$ cat src/rtl/risc_controller.sv
// risc_controller: control unit for the 16-bit datapath.
// Holds the instruction register, decodes its fields and sequences a Moore FSM
// whose state alone drives every datapath control strobe.
// Optional feature macro: RISC_CTRL_ILLEGAL_TRAP_EN. When defined, an
// unsupported instruction parks the FSM in HALT with the extra 'illegal'
// output high until reset; when undefined, it simply returns to WAIT.
module risc_controller #(
    parameter int DATA_W = 16
) (
    input  logic              clk,
    input  logic              reset,
    input  logic              s,
    input  logic              load,
    input  logic [DATA_W-1:0] in,
    output logic              w,
    output logic [2:0]        readnum,
    output logic [2:0]        writenum,
    output logic [1:0]        vsel,
    output logic              loada,
    output logic              loadb,
    output logic              asel,
    output logic              bsel,
    output logic [1:0]        shift,
    output logic [1:0]        ALUop,
    output logic              loadc,
    output logic              loads,
    output logic              write,
    output logic [DATA_W-1:0] sximm5,
    output logic [DATA_W-1:0] sximm8
`ifdef RISC_CTRL_ILLEGAL_TRAP_EN
    ,
    output logic              illegal
`endif
);

    // Writeback source encodings for vsel.
    localparam logic [1:0] VSEL_C      = 2'd0;
    localparam logic [1:0] VSEL_SXIMM8 = 2'd2;

    // Opcode / op encodings of the supported instruction set.
    localparam logic [2:0] OPC_MOV = 3'b110;
    localparam logic [2:0] OPC_ALU = 3'b101;
    localparam logic [1:0] OP_MOVI = 2'b10;
    localparam logic [1:0] OP_MOVR = 2'b00;
    localparam logic [1:0] OP_CMP  = 2'b01;

    typedef enum logic [2:0] {
        S_WAIT,
        S_DECODE,
        S_WRITE_IMM,
        S_GETA,
        S_GETB,
        S_EXEC,
        S_WRITE_REG,
        S_HALT
    } state_t;

    state_t            state;
    state_t            next_state;
    logic [DATA_W-1:0] ir;

    // Instruction fields.
    logic [2:0] opcode;
    logic [1:0] op;
    logic [2:0] rn;
    logic [2:0] rd;
    logic [1:0] sh;
    logic [2:0] rm;

    // Instruction class flags.
    logic is_movi;
    logic is_mov;
    logic is_alu;
    logic is_cmp;

    assign opcode = ir[15:13];
    assign op     = ir[12:11];
    assign rn     = ir[10:8];
    assign rd     = ir[7:5];
    assign sh     = ir[4:3];
    assign rm     = ir[2:0];

    assign is_movi = (opcode == OPC_MOV) && (op == OP_MOVI);
    assign is_mov  = (opcode == OPC_MOV) && (op == OP_MOVR);
    assign is_alu  = (opcode == OPC_ALU);
    assign is_cmp  = is_alu && (op == OP_CMP);

    // Immediates are pure functions of the IR, valid in every state.
    assign sximm5 = {{(DATA_W-5){ir[4]}}, ir[4:0]};
    assign sximm8 = {{(DATA_W-8){ir[7]}}, ir[7:0]};

    // Instruction register: only loadable while idle so it stays stable mid-instruction.
    always_ff @(posedge clk) begin
        // NOTE: sequential state uses non-blocking assignments so every register
        // samples pre-edge values regardless of block evaluation order.
        if (reset) begin
            ir <= '0;
        end else if (load && (state == S_WAIT)) begin
            ir <= in;
        end
    end

    // State register; reset aborts any instruction in flight.
    always_ff @(posedge clk) begin
        if (reset) begin
            state <= S_WAIT;
        end else begin
            state <= next_state;
        end
    end

    // Next-state and Moore control outputs, all derived from the current state.
    always_comb begin
        // NOTE: every output gets a default first so no path leaves a signal
        // unassigned, which would otherwise infer a latch.
        next_state = state;
        w          = 1'b0;
        readnum    = 3'd0;
        writenum   = 3'd0;
        vsel       = VSEL_C;
        loada      = 1'b0;
        loadb      = 1'b0;
        asel       = 1'b0;
        bsel       = 1'b0;
        shift      = 2'b00;
        ALUop      = 2'b00;
        loadc      = 1'b0;
        loads      = 1'b0;
        write      = 1'b0;
`ifdef RISC_CTRL_ILLEGAL_TRAP_EN
        illegal    = 1'b0;
`endif

        case (state)
            S_WAIT: begin
                w = 1'b1;
                if (s) begin
                    next_state = S_DECODE;
                end
            end

            S_DECODE: begin
                if (is_movi) begin
                    next_state = S_WRITE_IMM;
                end else if (is_mov) begin
                    // MOV has no A operand: it goes straight to fetching Rm.
                    next_state = S_GETB;
                end else if (is_alu) begin
                    next_state = S_GETA;
                end else begin
`ifdef RISC_CTRL_ILLEGAL_TRAP_EN
                    next_state = S_HALT;
`else
                    next_state = S_WAIT;
`endif
                end
            end

            S_WRITE_IMM: begin
                writenum   = rn;
                vsel       = VSEL_SXIMM8;
                write      = 1'b1;
                next_state = S_WAIT;
            end

            S_GETA: begin
                readnum    = rn;
                loada      = 1'b1;
                next_state = S_GETB;
            end

            S_GETB: begin
                readnum    = rm;
                loadb      = 1'b1;
                next_state = S_EXEC;
            end

            S_EXEC: begin
                shift = sh;
                if (is_mov) begin
                    // Zero on the A side turns the adder into a pass-through of shifted B.
                    asel  = 1'b1;
                    ALUop = 2'b00;
                end else begin
                    asel  = 1'b0;
                    ALUop = op;
                end
                if (is_cmp) begin
                    // CMP only updates status; the register file is left untouched.
                    loads      = 1'b1;
                    next_state = S_WAIT;
                end else begin
                    loadc      = 1'b1;
                    next_state = S_WRITE_REG;
                end
            end

            S_WRITE_REG: begin
                writenum   = rd;
                vsel       = VSEL_C;
                write      = 1'b1;
                next_state = S_WAIT;
            end

`ifdef RISC_CTRL_ILLEGAL_TRAP_EN
            S_HALT: begin
                // Trapped: everything quiet, only reset leaves this state.
                illegal    = 1'b1;
                next_state = S_HALT;
            end
`endif

            default: begin
                next_state = S_WAIT;
            end
        endcase
    end

endmodule

$ cat config.mk
export PLATFORM = asap7
export DESIGN_NAME = risc_controller
export DESIGN_NICKNAME = d
export VERILOG_FILES = /design/src/rtl/risc_controller.sv
export SDC_FILE = /design/constraint.sdc
export NUM_CORES = 1
export LEC_CHECK = 0
export BUFFER_PORTS_ARGS = -buffer_cell BUFx4_ASAP7_75t_R
export CAP_MARGIN = 20
export CORE_MARGIN = 1
export CORE_UTILIZATION = 45
export CORNER = TC
export CTS_BUF_LIST = BUFx16f_ASAP7_75t_R
export DETAILED_ROUTE_END_ITERATION = 8
export PLACE_DENSITY = 0.76
export SLEW_MARGIN = 40
export SYNTH_ARGS = -nofsm -noshare
export SYNTH_HDL_FRONTEND = slang
export SYNTH_SLANG_ARGS = --single-unit
export TNS_END_PERCENT = 5
$ cat constraint.sdc
# times in ps, capacitances in fF
create_clock -name clk -period 410 [get_ports clk]
set_input_delay 20.5 -clock clk [delete_from_list [all_inputs] [get_ports clk]]
set_output_delay 20.5 -clock clk [all_outputs]
set_load 2 [all_outputs]
==> run metrics, run 1 <==
run status=completed; number of clock sinks seen by CTS=19; data arrival time at the worst-slack endpoint=about 270 ps; class of the most critical setup path=flop to output pin; Via Count=~1400; number of optimization iterations in the first detailed-route pass=2; detailed router's first-iteration violation count=57; unrepaired setup endpoints after global routing=false; buffer depth of the longest clock path=2; number of setup buffers added after CTS=0; Worst Hold Launch=reset; cell type of the slowest stage on the worst timing path=DFFHQNx1; detail-routed via count per cell=5.97; required arrival time at the worst endpoint=~400 ps; Area Growth Syn to Fin=35.7%; starting density of the core=0.471; synthesized netlist cell count=150; clock tree from TritonCTS=built; Pwr per Cell Area=approximately 8000 mW/mm2; share of the yosys chip area belonging to registers=0.324; fraction of synthesized cell area in xor and xnor cells=0; vias in the first global route=about 1300; count of distinct cell types in the synthesized netlist=26; kind of start point of the critical path=flop; fraction of the cycle the final worst path needs=0.697; total number of H-tree levels=1; Antenna Cells=0; global-route wire length before repair=604 um; x dimension of the die=between 8 and 9 um; end of the worst hold path=state[2]; Clock Root Buffer=BUFx16f; time the final worst path needs with I/O delays and setup=286 ps; list of cells traversed by the critical path=INVx1 -> OR3x1 -> OAI22x1 -> BUFx4; number of top-level pins=72; warning count from the yosys run=1; Final #Nets=just over 200; overall die area=66.6 um2; floorplan row count=22; post-synthesis simple-gate area fraction=0.161; overall power consumption=0.185 mW; average footprint of a synthesized cell=about 0.11 um2; final hold violations=0; delay of the slowest cell on the worst path=89 ps; M2 layer wirelength in the final routing=roughly 130 um; synthesized-area fraction occupied by adder cells=0; Total Routing Usage GR=0.0718; clock slew seen by the registers of the worst setup and hold paths=a little under 10 ps; antenna-violating nets left=0; worst-case reg-to-reg path depth=4; worst hold-check path type=input pin to flop; area of the multi-input gates=roughly 7.4 um2; Yosys top cell area share=0.324; Fin Setup TNS=0 ps; remaining global-route overflow=0; Peak VDD IR=slightly above 4 mV; post-CTS sizing=0; post-synthesis compound-gate area fraction=0.270; FF-to-FF setup slack=165 ps; max frequency=3500 MHz; clock buffers created by TritonCTS=3; hold buffer count at CTS=0; area of all sequential standard cells=5.54 um2; post-synthesis instance area=roughly 17 um2; Std-Cell Core Area=about 36 um2; fraction of layout instances using a drive strength above 1=0.566; number of max-slew violations in the final report=0; M4 wire len=around 40 um; nature of the critical path endpoint=output pin; cell accounting for the most synthesized area=DFFHQNx1; setup violation total in the final timing report=0; maximum clock skew at final layout=1.10 ps; worst flop-to-flop path endpoint=ir[8]; estimated wirelength of the detail-placed design=approximately 300 um; vertical die dimension=~8.2 um; max_slew headroom=0.695; port buffer count=69; M3 WL post-DR=roughly 180 um; DRC viols=0; average routed wire per standard cell=1.70 um; number of register bits inferred by synthesis=19; Max Cap Violations=0; total routed wirelength=around 380 um; pin count of the biggest net entering global routing=21; cell count of the worst hold path=3; number of inserted filler cells in the final layout=just under 200; most area-consuming cells after synthesis=DFFHQNx1 32%, BUFx2 16%, OA211x2 14%; clock latency on the worst-skew pair=roughly 36 ps; Leakage=24.3 nW; beginning of the critical path=state[2]; slew at the pin closest to its max-slew limit=~100 ps; critical-path maximum fanout=12; dominant combinational cell family by area after synthesis=compound AO/OA/AOI/OAI gates; gp weighted congestion=between 0.4 and 0.5; launching point of the worst reg2reg path=state[2]
[where the power goes]
part	leakage, nW	switching, mW	total, mW	internal [mW]
combinational	18.4	0.0195	0.0456	0.0260
clock	1.59	0.0221	0.0734	0.0513
sequential	4.29	0.00455	0.0658	0.0612
[placed cells by master (no fill, tap or decap)]
master | synthesis | routed
OR3x1 | 3 | 3
AOI211x1 | 1 | 1
OA211x2 | 21 | 21
TIELOx1 | 1 | 2
INVx2 | 1 | 2
INVx1 | 18 | 18
AO21x1 | 12 | 12
AND2x2 | 2 | 2
BUFx16f | 0 | 3
OAI22x1 | 4 | 4
AND4x1 | 1 | 1
NAND2x1 | 8 | 8
OR2x4 | 1 | 1
AND3x1 | 2 | 2
NAND2x2 | 1 | 1
AND4x2 | 1 | 1
NOR2x1 | 6 | 6
AO22x1 | 1 | 1
AND3x4 | 1 | 1
AOI21x1 | 1 | 1
OA21x2 | 1 | 1
OR5x1 | 1 | 1
BUFx4 | 0 | 69
OR4x2 | 1 | 1
DFFHQNx1 | 19 | 19
[logic make-up after synthesis]
family,after synthesis
flops,19
buf+inv,61
simple gates,28
compound gates,41
other cells,1
[per-layer routing]
layer  track usage  share of wire
M3           0.145           0.47
M7               0              0
M2           0.143           0.33
M6               0              0
M4          0.0248           0.10
M5          0.0403          0.083
[metrics by stage]
step	instance area, um2	hold slack [ps]	setup slack, ps	std cells	utilization
floorplan	17.1	30.8	208	151	-
global placement	22.2	56.8	166	222	0.611
detailed placement	22.2	56.4	163	222	0.611
CTS	23.2	17.5	125	226	0.640
global route	23.2	18.8	117	226	0.640
finish	23.2	18.0	124	226	0.640
[sequential cells by signal, summed over array words and instances, names as in the netlist]
signal / cells
state: 3
ir: 16
[layout make-up]
type,instances,share of cell area
Timing Repair Buffer,69,0.304
Inverter,19,0.0365
Multi-Input combinational cell,69,0.318
Tap cell,44,0.0553
Clock buffer,3,0.0415
Tie cell,2,0.00377
Clock inverter,1,0.00252
Sequential cell,19,0.239
[worst max-delay path, delay by kind of cell, from the launching register on]
family | cells | cell delay (ps)
flip-flops | 1 | 89
AO/OA/AOI/OAI | 1 | 20
AND/OR/NAND/NOR | 1 | 51
buffers and inverters | 2 | 68
[worst max-delay path by stage]
stage                 endpoint  depth (start not counted)
floorplan                ir[8]                          4
global placement         ir[8]                          4
detailed placement       ir[8]                          4
CTS                 readnum[1]                          4
global route        readnum[0]                          4
finish              readnum[1]                          4
[synthesized netlist by cell type]
| library cell | number |
|---|---|
| BUFx2 | 38 |
| OA211x2 | 21 |
| DFFHQNx1 | 19 |
| INVx1 | 18 |
| AO21x1 | 12 |
| NAND2x1 | 8 |
| NOR2x1 | 6 |
| OAI22x1 | 4 |
| BUFx6f | 3 |
| OR3x1 | 3 |
| AND2x2 | 2 |
| AND3x1 | 2 |
| AND3x4 | 1 |
| AND4x1 | 1 |
| AND4x2 | 1 |
| AO22x1 | 1 |
| AOI211x1 | 1 |
| AOI21x1 | 1 |
| BUFx3 | 1 |
| INVx2 | 1 |
| NAND2x2 | 1 |
| OA21x2 | 1 |
| OR2x4 | 1 |
| OR4x2 | 1 |
| OR5x1 | 1 |
| TIELOx1 | 1 |
Note: power is estimated with default switching activity, not from simulation.
==> inputs of run 2 (changes only) <==
--- a/config.mk
+++ b/config.mk
@@ -5,14 +5,15 @@
 export SDC_FILE = /design/constraint.sdc
 export NUM_CORES = 1
 export LEC_CHECK = 0
+export ABC_AREA = 1
 export BUFFER_PORTS_ARGS = -buffer_cell BUFx4_ASAP7_75t_R
 export CAP_MARGIN = 20
 export CORE_MARGIN = 1
-export CORE_UTILIZATION = 45
+export CORE_UTILIZATION = 43
 export CORNER = TC
 export CTS_BUF_LIST = BUFx16f_ASAP7_75t_R
 export DETAILED_ROUTE_END_ITERATION = 8
-export PLACE_DENSITY = 0.76
+export PLACE_DENSITY = 0.74
 export SLEW_MARGIN = 40
 export SYNTH_ARGS = -nofsm -noshare
 export SYNTH_HDL_FRONTEND = slang
==> constraint.sdc (replaced) <==
# times in ps, capacitances in fF
create_clock -name clk -period 250 [get_ports clk]
set_input_delay 12.5 -clock clk [delete_from_list [all_inputs] [get_ports clk]]
set_output_delay 12.5 -clock clk [all_outputs]
set_load 2 [all_outputs]
==> run metrics, run 2 <==
gp weighted congestion=about 0.5; Pwr per Cell Area=between 10000 and 15000 mW/mm2; time the final worst path needs with I/O delays and setup=roughly 240 ps; cell family with the largest share of critical-path delay=buffers and inverters; synthesized netlist cell count=between 150 and 200; M3 WL post-DR=roughly 170 um; list of cells traversed by the critical path=BUFx3 -> NOR2x1 -> NAND2x1 -> INVx2 -> AO22x1 -> BUFx4; Via Count=about 1400; M4 wire len=just over 40 um; Total Routing Usage GR=0.0649; global-route wire length before repair=between 600 and 700 um; non-filler cells in the finished layout=260; clock buffers created by TritonCTS=3; warning count from the yosys run=1; antenna-violating nets left=0; required arrival time at the worst endpoint=238 ps; worst flop-to-flop path endpoint=ir[7]; most area-consuming cells after synthesis=DFFHQNx1 29%, NAND2x1 17%, BUFx2 14%; flip-flop count of the largest register, all copies and words added=16; share of the yosys chip area belonging to registers=0.286; delay of the slowest cell on the worst path=approximately 61 ps; Main synth FF type=DFFHQNx1; post-synthesis instance area=a little under 20 um2; cell count of the worst hold path=3; Clock Root Buffer=BUFx16f; number of register bits inferred by synthesis=19; final cell area excluding filler cells=25.7 um2; clock latency on the worst-skew pair=37 ps; end of the worst hold path=ir[15]; total routed wirelength=383 um; FF-to-FF setup slack=31 ps; most numerous cell types in the synthesized netlist=38 x NAND2x1, 37 x BUFx2, 23 x INVx1, 20 x AOI21x1, 19 x DFFHQNx1; M2 layer wirelength in the final routing=around 140 um; data arrival time at the worst-slack endpoint=229 ps; buffering stage count on the worst path with inverters included=3; slew at the pin closest to its max-slew limit=slightly below 90 ps; estimated wirelength of the detail-placed design=329 um; clock tree from TritonCTS=built; cell with the most instances after synthesis=NAND2x1; cell type of the slowest stage on the worst timing path=DFFHQNx1; Yosys top cell area share=0.286; max_slew headroom=0.724; share of power burned in registers=0.354; Area Growth Syn to Fin=32.7%; launching point of the worst reg2reg path=state[2]; cell accounting for the most synthesized area=DFFHQNx1; worst hold-check path type=input pin to flop; number of top-level pins=slightly above 70; count of distinct cell types in the synthesized netlist=20; overall die area=75.9 um2; average routed wire per standard cell=~1.5 um; Worst Hold Launch=in[15]; vertical die dimension=8.71 um; Max Cap Violations=0; pin count of the biggest net entering global routing=20; placed insts=between 200 and 300; number of inserted filler cells in the final layout=between 200 and 250; remaining global-route overflow=0; maximum clock skew at final layout=1.54 ps; Hold Slack=approximately 8.1 ps; clock slew seen by the registers of the worst setup and hold paths=11 ps; overall power consumption=0.287 mW; floorplan row count=24; Antenna Cells=0; run status=completed; class of the most critical setup path=flop to output pin; fraction of registers with async set/reset=0; hold buffer count at CTS=0; Std-Cell Core Area=around 43 um2; final hold violations=0; nature of the critical path endpoint=output pin; DRC viols=0; average footprint of a synthesized cell=0.110 um2; most common cell after layout, fill and taps aside=BUFx4; portion of total power attributed to the clock network=0.412; detail-routed via count per cell=5.37; worst-case reg-to-reg path depth=5; kind of start point of the critical path=flop; detailed router's first-iteration violation count=4; x dimension of the die=about 8.7 um; register with the highest flop count=ir; number of clock sinks seen by CTS=19; number of max-slew violations in the final report=0; dpl cell area=24.5 um2; number of optimization iterations in the first detailed-route pass=4; setup violation total in the final timing report=0; vias in the first global route=~1400; Switching Fraction=0.256; buffer depth of the longest clock path=2; total number of H-tree levels=1; Final #Nets=approximately 230; critical-path maximum fanout=4; Leakage=roughly 28 nW; port buffer count=69; commonest cells after routing, fill and taps aside=69 x BUFx4, 38 x NAND2x1, 22 x INVx1; total net switching power=roughly 0.074 mW; final design utilization=0.597; fraction of layout instances using a drive strength above 1=0.410; starting density of the core=0.450; Internal Dissipation=around 0.21 mW; max frequency=4140 MHz; Critical Path Stages=6; top flop regs=ir: 16 flops, state: 3 flops; Peak VDD IR=3.30 mV; Gate power share=0.235; fraction of the cycle the final worst path needs=0.965
==> run 2: cell families after synthesis <==
logic type | count (synthesis) | synth area share
other cells | 1 | 0.00226
flops | 19 | 0.286
compound gates | 29 | 0.176
buf+inv | 67 | 0.246
simple gates | 60 | 0.290
==> run 2: power groups by stage <==
| stage | Combinational [mW] | Clock [mW] | Sequential (mW) |
|---|---|---|---|
| 6_report | 0.0674 | 0.118 | 0.102 |
| 3_3_place_gp | 0.0674 | 0 | 0.104 |
| 5_1_grt | 0.0707 | 0.122 | 0.102 |
| 4_1_cts | 0.0682 | 0.119 | 0.102 |
| 2_1_floorplan | 0.0534 | 0 | 0.103 |
| 3_5_place_dp | 0.0679 | 0 | 0.104 |
==> run 2: timing repair <==
item,CTS,global route
gates resized for setup,3,0
setup endpoints to repair,8,7
setup buffers,0,2
pin swaps,0,0
cloned,0,0
==> run 2: area by class of cell <==
cell class / count / area, um2 / area share
Clock buffer: 3 / 0.962 / 0.0374
Clock inverter: 1 / 0.0437 / 0.00170
Inverter: 24 / 1.15 / 0.0448
Multi-Input combinational cell: 89 / 9.04 / 0.352
Sequential cell: 19 / 5.54 / 0.216
Tap cell: 48 / 1.40 / 0.0545
Tie cell: 2 / 0.0875 / 0.00340
Timing Repair Buffer: 74 / 7.48 / 0.291
==> run 2: tightest hold or removal path: stages <==
cell and delay (ps):
BUFx4 22, NAND2x1 13, AOI21x1 9
==> run 2: worst max-delay path by stage <==
stage / to / startpoint / slack [ps]
2_1_floorplan: ir[0] / state[1] / 27
3_3_place_gp: loads / state[2] / 25
3_5_place_dp: loads / state[2] / 23
4_1_cts: writenum[1] / state[1] / 2
5_1_grt: readnum[1] / state[0] / -0.07
6_report: readnum[1] / state[0] / 9
==> run 2: routing by layer <==
metal | global-route usage | up-vias | share of wire
M7 | 0 | - | 0
M6 | 0 | 0 | 0
M5 | 0.0331 | 0 | 0.073
M4 | 0.0279 | 37 | 0.11
M3 | 0.126 | 89 | 0.44
M2 | 0.130 | 693 | 0.37
M1 | - | 577 | -
==> run 2: metrics by stage <==
| step | worst slack, ps | TNS, ps |
|---|---|---|
| floorplan | 26.6 | 0 |
| global placement | 25.2 | 0 |
| detailed placement | 22.8 | 0 |
| CTS | 2.21 | 0 |
| global route | -0.0714 | -0.0714 |
| finish | 8.63 | 0 |
==> inputs of run 3 (changes only) <==
--- a/config.mk
+++ b/config.mk
@@ -9,11 +9,11 @@
 export BUFFER_PORTS_ARGS = -buffer_cell BUFx4_ASAP7_75t_R
 export CAP_MARGIN = 20
 export CORE_MARGIN = 1
-export CORE_UTILIZATION = 43
+export CORE_UTILIZATION = 40
 export CORNER = TC
 export CTS_BUF_LIST = BUFx16f_ASAP7_75t_R
 export DETAILED_ROUTE_END_ITERATION = 8
-export PLACE_DENSITY = 0.74
+export PLACE_DENSITY = 0.69
 export SLEW_MARGIN = 40
 export SYNTH_ARGS = -nofsm -noshare
 export SYNTH_HDL_FRONTEND = slang
==> run metrics, run 3 (same netlist as run 2, synthesis figures left out) <==
share of power burned in registers=0.351; total routed wirelength=~400 um; Final #Nets=~230; register with the highest flop count=ir; unrepaired setup endpoints after global routing=false; clock buffers created by TritonCTS=3; Fin Setup TNS=0 ps; antenna-violating nets left=0; detailed router's first-iteration violation count=21; worst hold-check path type=input pin to flop; slew at the pin closest to its max-slew limit=between 80 and 90 ps; Max Cap Violations=0; Clock Root Buffer=BUFx16f; setup violation total in the final timing report=0; DRC viols=0; top flop regs=ir: 16 flops, state: 3 flops; commonest cells after routing, fill and taps aside=69 x BUFx4, 38 x NAND2x1, 22 x INVx1; Std-Cell Core Area=46.7 um2; hold buffer count at CTS=0; floorplan row count=25; number of optimization iterations in the first detailed-route pass=2; Gate power share=0.236; number of top-level pins=72; Total Routing Usage GR=0.0615; area of all sequential standard cells=roughly 5.5 um2; class of the most critical setup path=flop to output pin; required arrival time at the worst endpoint=~240 ps; Internal Dissipation=around 0.21 mW; fraction of layout instances using a drive strength above 1=0.405; run status=completed; time the final worst path needs with I/O delays and setup=~240 ps; clock tree from TritonCTS=built; Antenna Cells=0; critical-path maximum fanout=8; most common cell after layout, fill and taps aside=BUFx4; number of setup buffers added after CTS=0; fraction of the cycle the final worst path needs=0.979; max_slew headroom=0.723; detail-routed via count per cell=~5.4; Switching Fraction=0.258; portion of total power attributed to the clock network=0.413; flip-flop count of the largest register, all copies and words added=16; area of the multi-input gates=roughly 9 um2; number of max-slew violations in the final report=0; kind of start point of the critical path=flop; x dimension of the die=roughly 9.0 um; pin count of the biggest net entering global routing=20; remaining global-route overflow=0; buffer depth of the longest clock path=2; estimated wirelength of the detail-placed design=341 um; data arrival time at the worst-slack endpoint=232 ps; clock latency on the worst-skew pair=36 ps; Hold Slack=between 8 and 9 ps; average routed wire per standard cell=1.52 um; starting density of the core=0.415; Leakage=about 28 nW; number of clock sinks seen by CTS=19; port buffer count=69; nature of the critical path endpoint=output pin; overall die area=around 80 um2; max frequency=between 4000 and 5000 MHz; maximum clock skew at final layout=1.71 ps; Peak VDD IR=roughly 3.6 mV; Pwr per Cell Area=11200 mW/mm2; Area Growth Syn to Fin=32.7%; final hold violations=0; vertical die dimension=8.96 um; number of inserted filler cells in the final layout=258; vias in the first global route=1406; global-route wire length before repair=about 630 um; Via Count=roughly 1400; total number of H-tree levels=1; gp weighted congestion=0.484; clock slew seen by the registers of the worst setup and hold paths=~10 ps; total net switching power=0.0745 mW
run 3: through the flow:
step	cell area (um2)	total power, mW	cells	worst slack [ps]	utilization
after floorplan	19.4	0.157	177	26.6	-
after global placement	24.6	0.172	256	28.7	0.527
after detailed placement	24.6	0.172	256	25.3	0.527
after CTS	25.6	0.290	260	3.47	0.549
after global routing	25.7	0.296	260	1.07	0.551
final	25.7	0.289	260	5.18	0.551
run 3: worst max-delay path: stages (launching register included):
cell	delay, ps
DFFHQNx1	66
INVx2	23
AND3x2	46
AND4x1	34
BUFx4	26
run 3: layout make-up:
cell class                      count  share of cell area
Clock buffer                        3              0.0374
Clock inverter                      1             0.00170
Inverter                           24              0.0448
Multi-Input combinational cell     89               0.352
Sequential cell                    19               0.216
Tap cell                           50              0.0567
Tie cell                            2             0.00340
Timing Repair Buffer               72               0.289
run 3: final timing paths:
kind,from,depth (start not counted),to,slack [ps]
worst max-delay path,state[2],4,loads,5
worst min-delay path,in[10],3,ir[10],9
worst max register to register,state[2],5,ir[6],25
worst min register to register,ir[5],3,ir[5],73
run 3: timing repair:
| action | CTS | global route |
|---|---|---|
| cloned | 0 | 0 |
| endpoints found under the setup margin | 7 | 4 |
| gates resized for setup | 2 | 2 |
run 3: per-layer routing:
metal	wire (um)	track usage	vias up
M4	39	0.0252	35
M6	0	0	0
M5	28	0.0280	0
M1	-	-	573
M7	0	0	-
M2	150	0.125	702
M3	178	0.122	83
run 3: power groups by stage:
stage          registers (mW)  logic [mW]  clock network [mW]
3_5_place_dp            0.104      0.0687                   0
6_report                0.101      0.0681               0.119
4_1_cts                 0.102      0.0689               0.119
2_1_floorplan           0.103      0.0534                   0
3_3_place_gp            0.103      0.0681                   0
5_1_grt                 0.102      0.0715               0.122
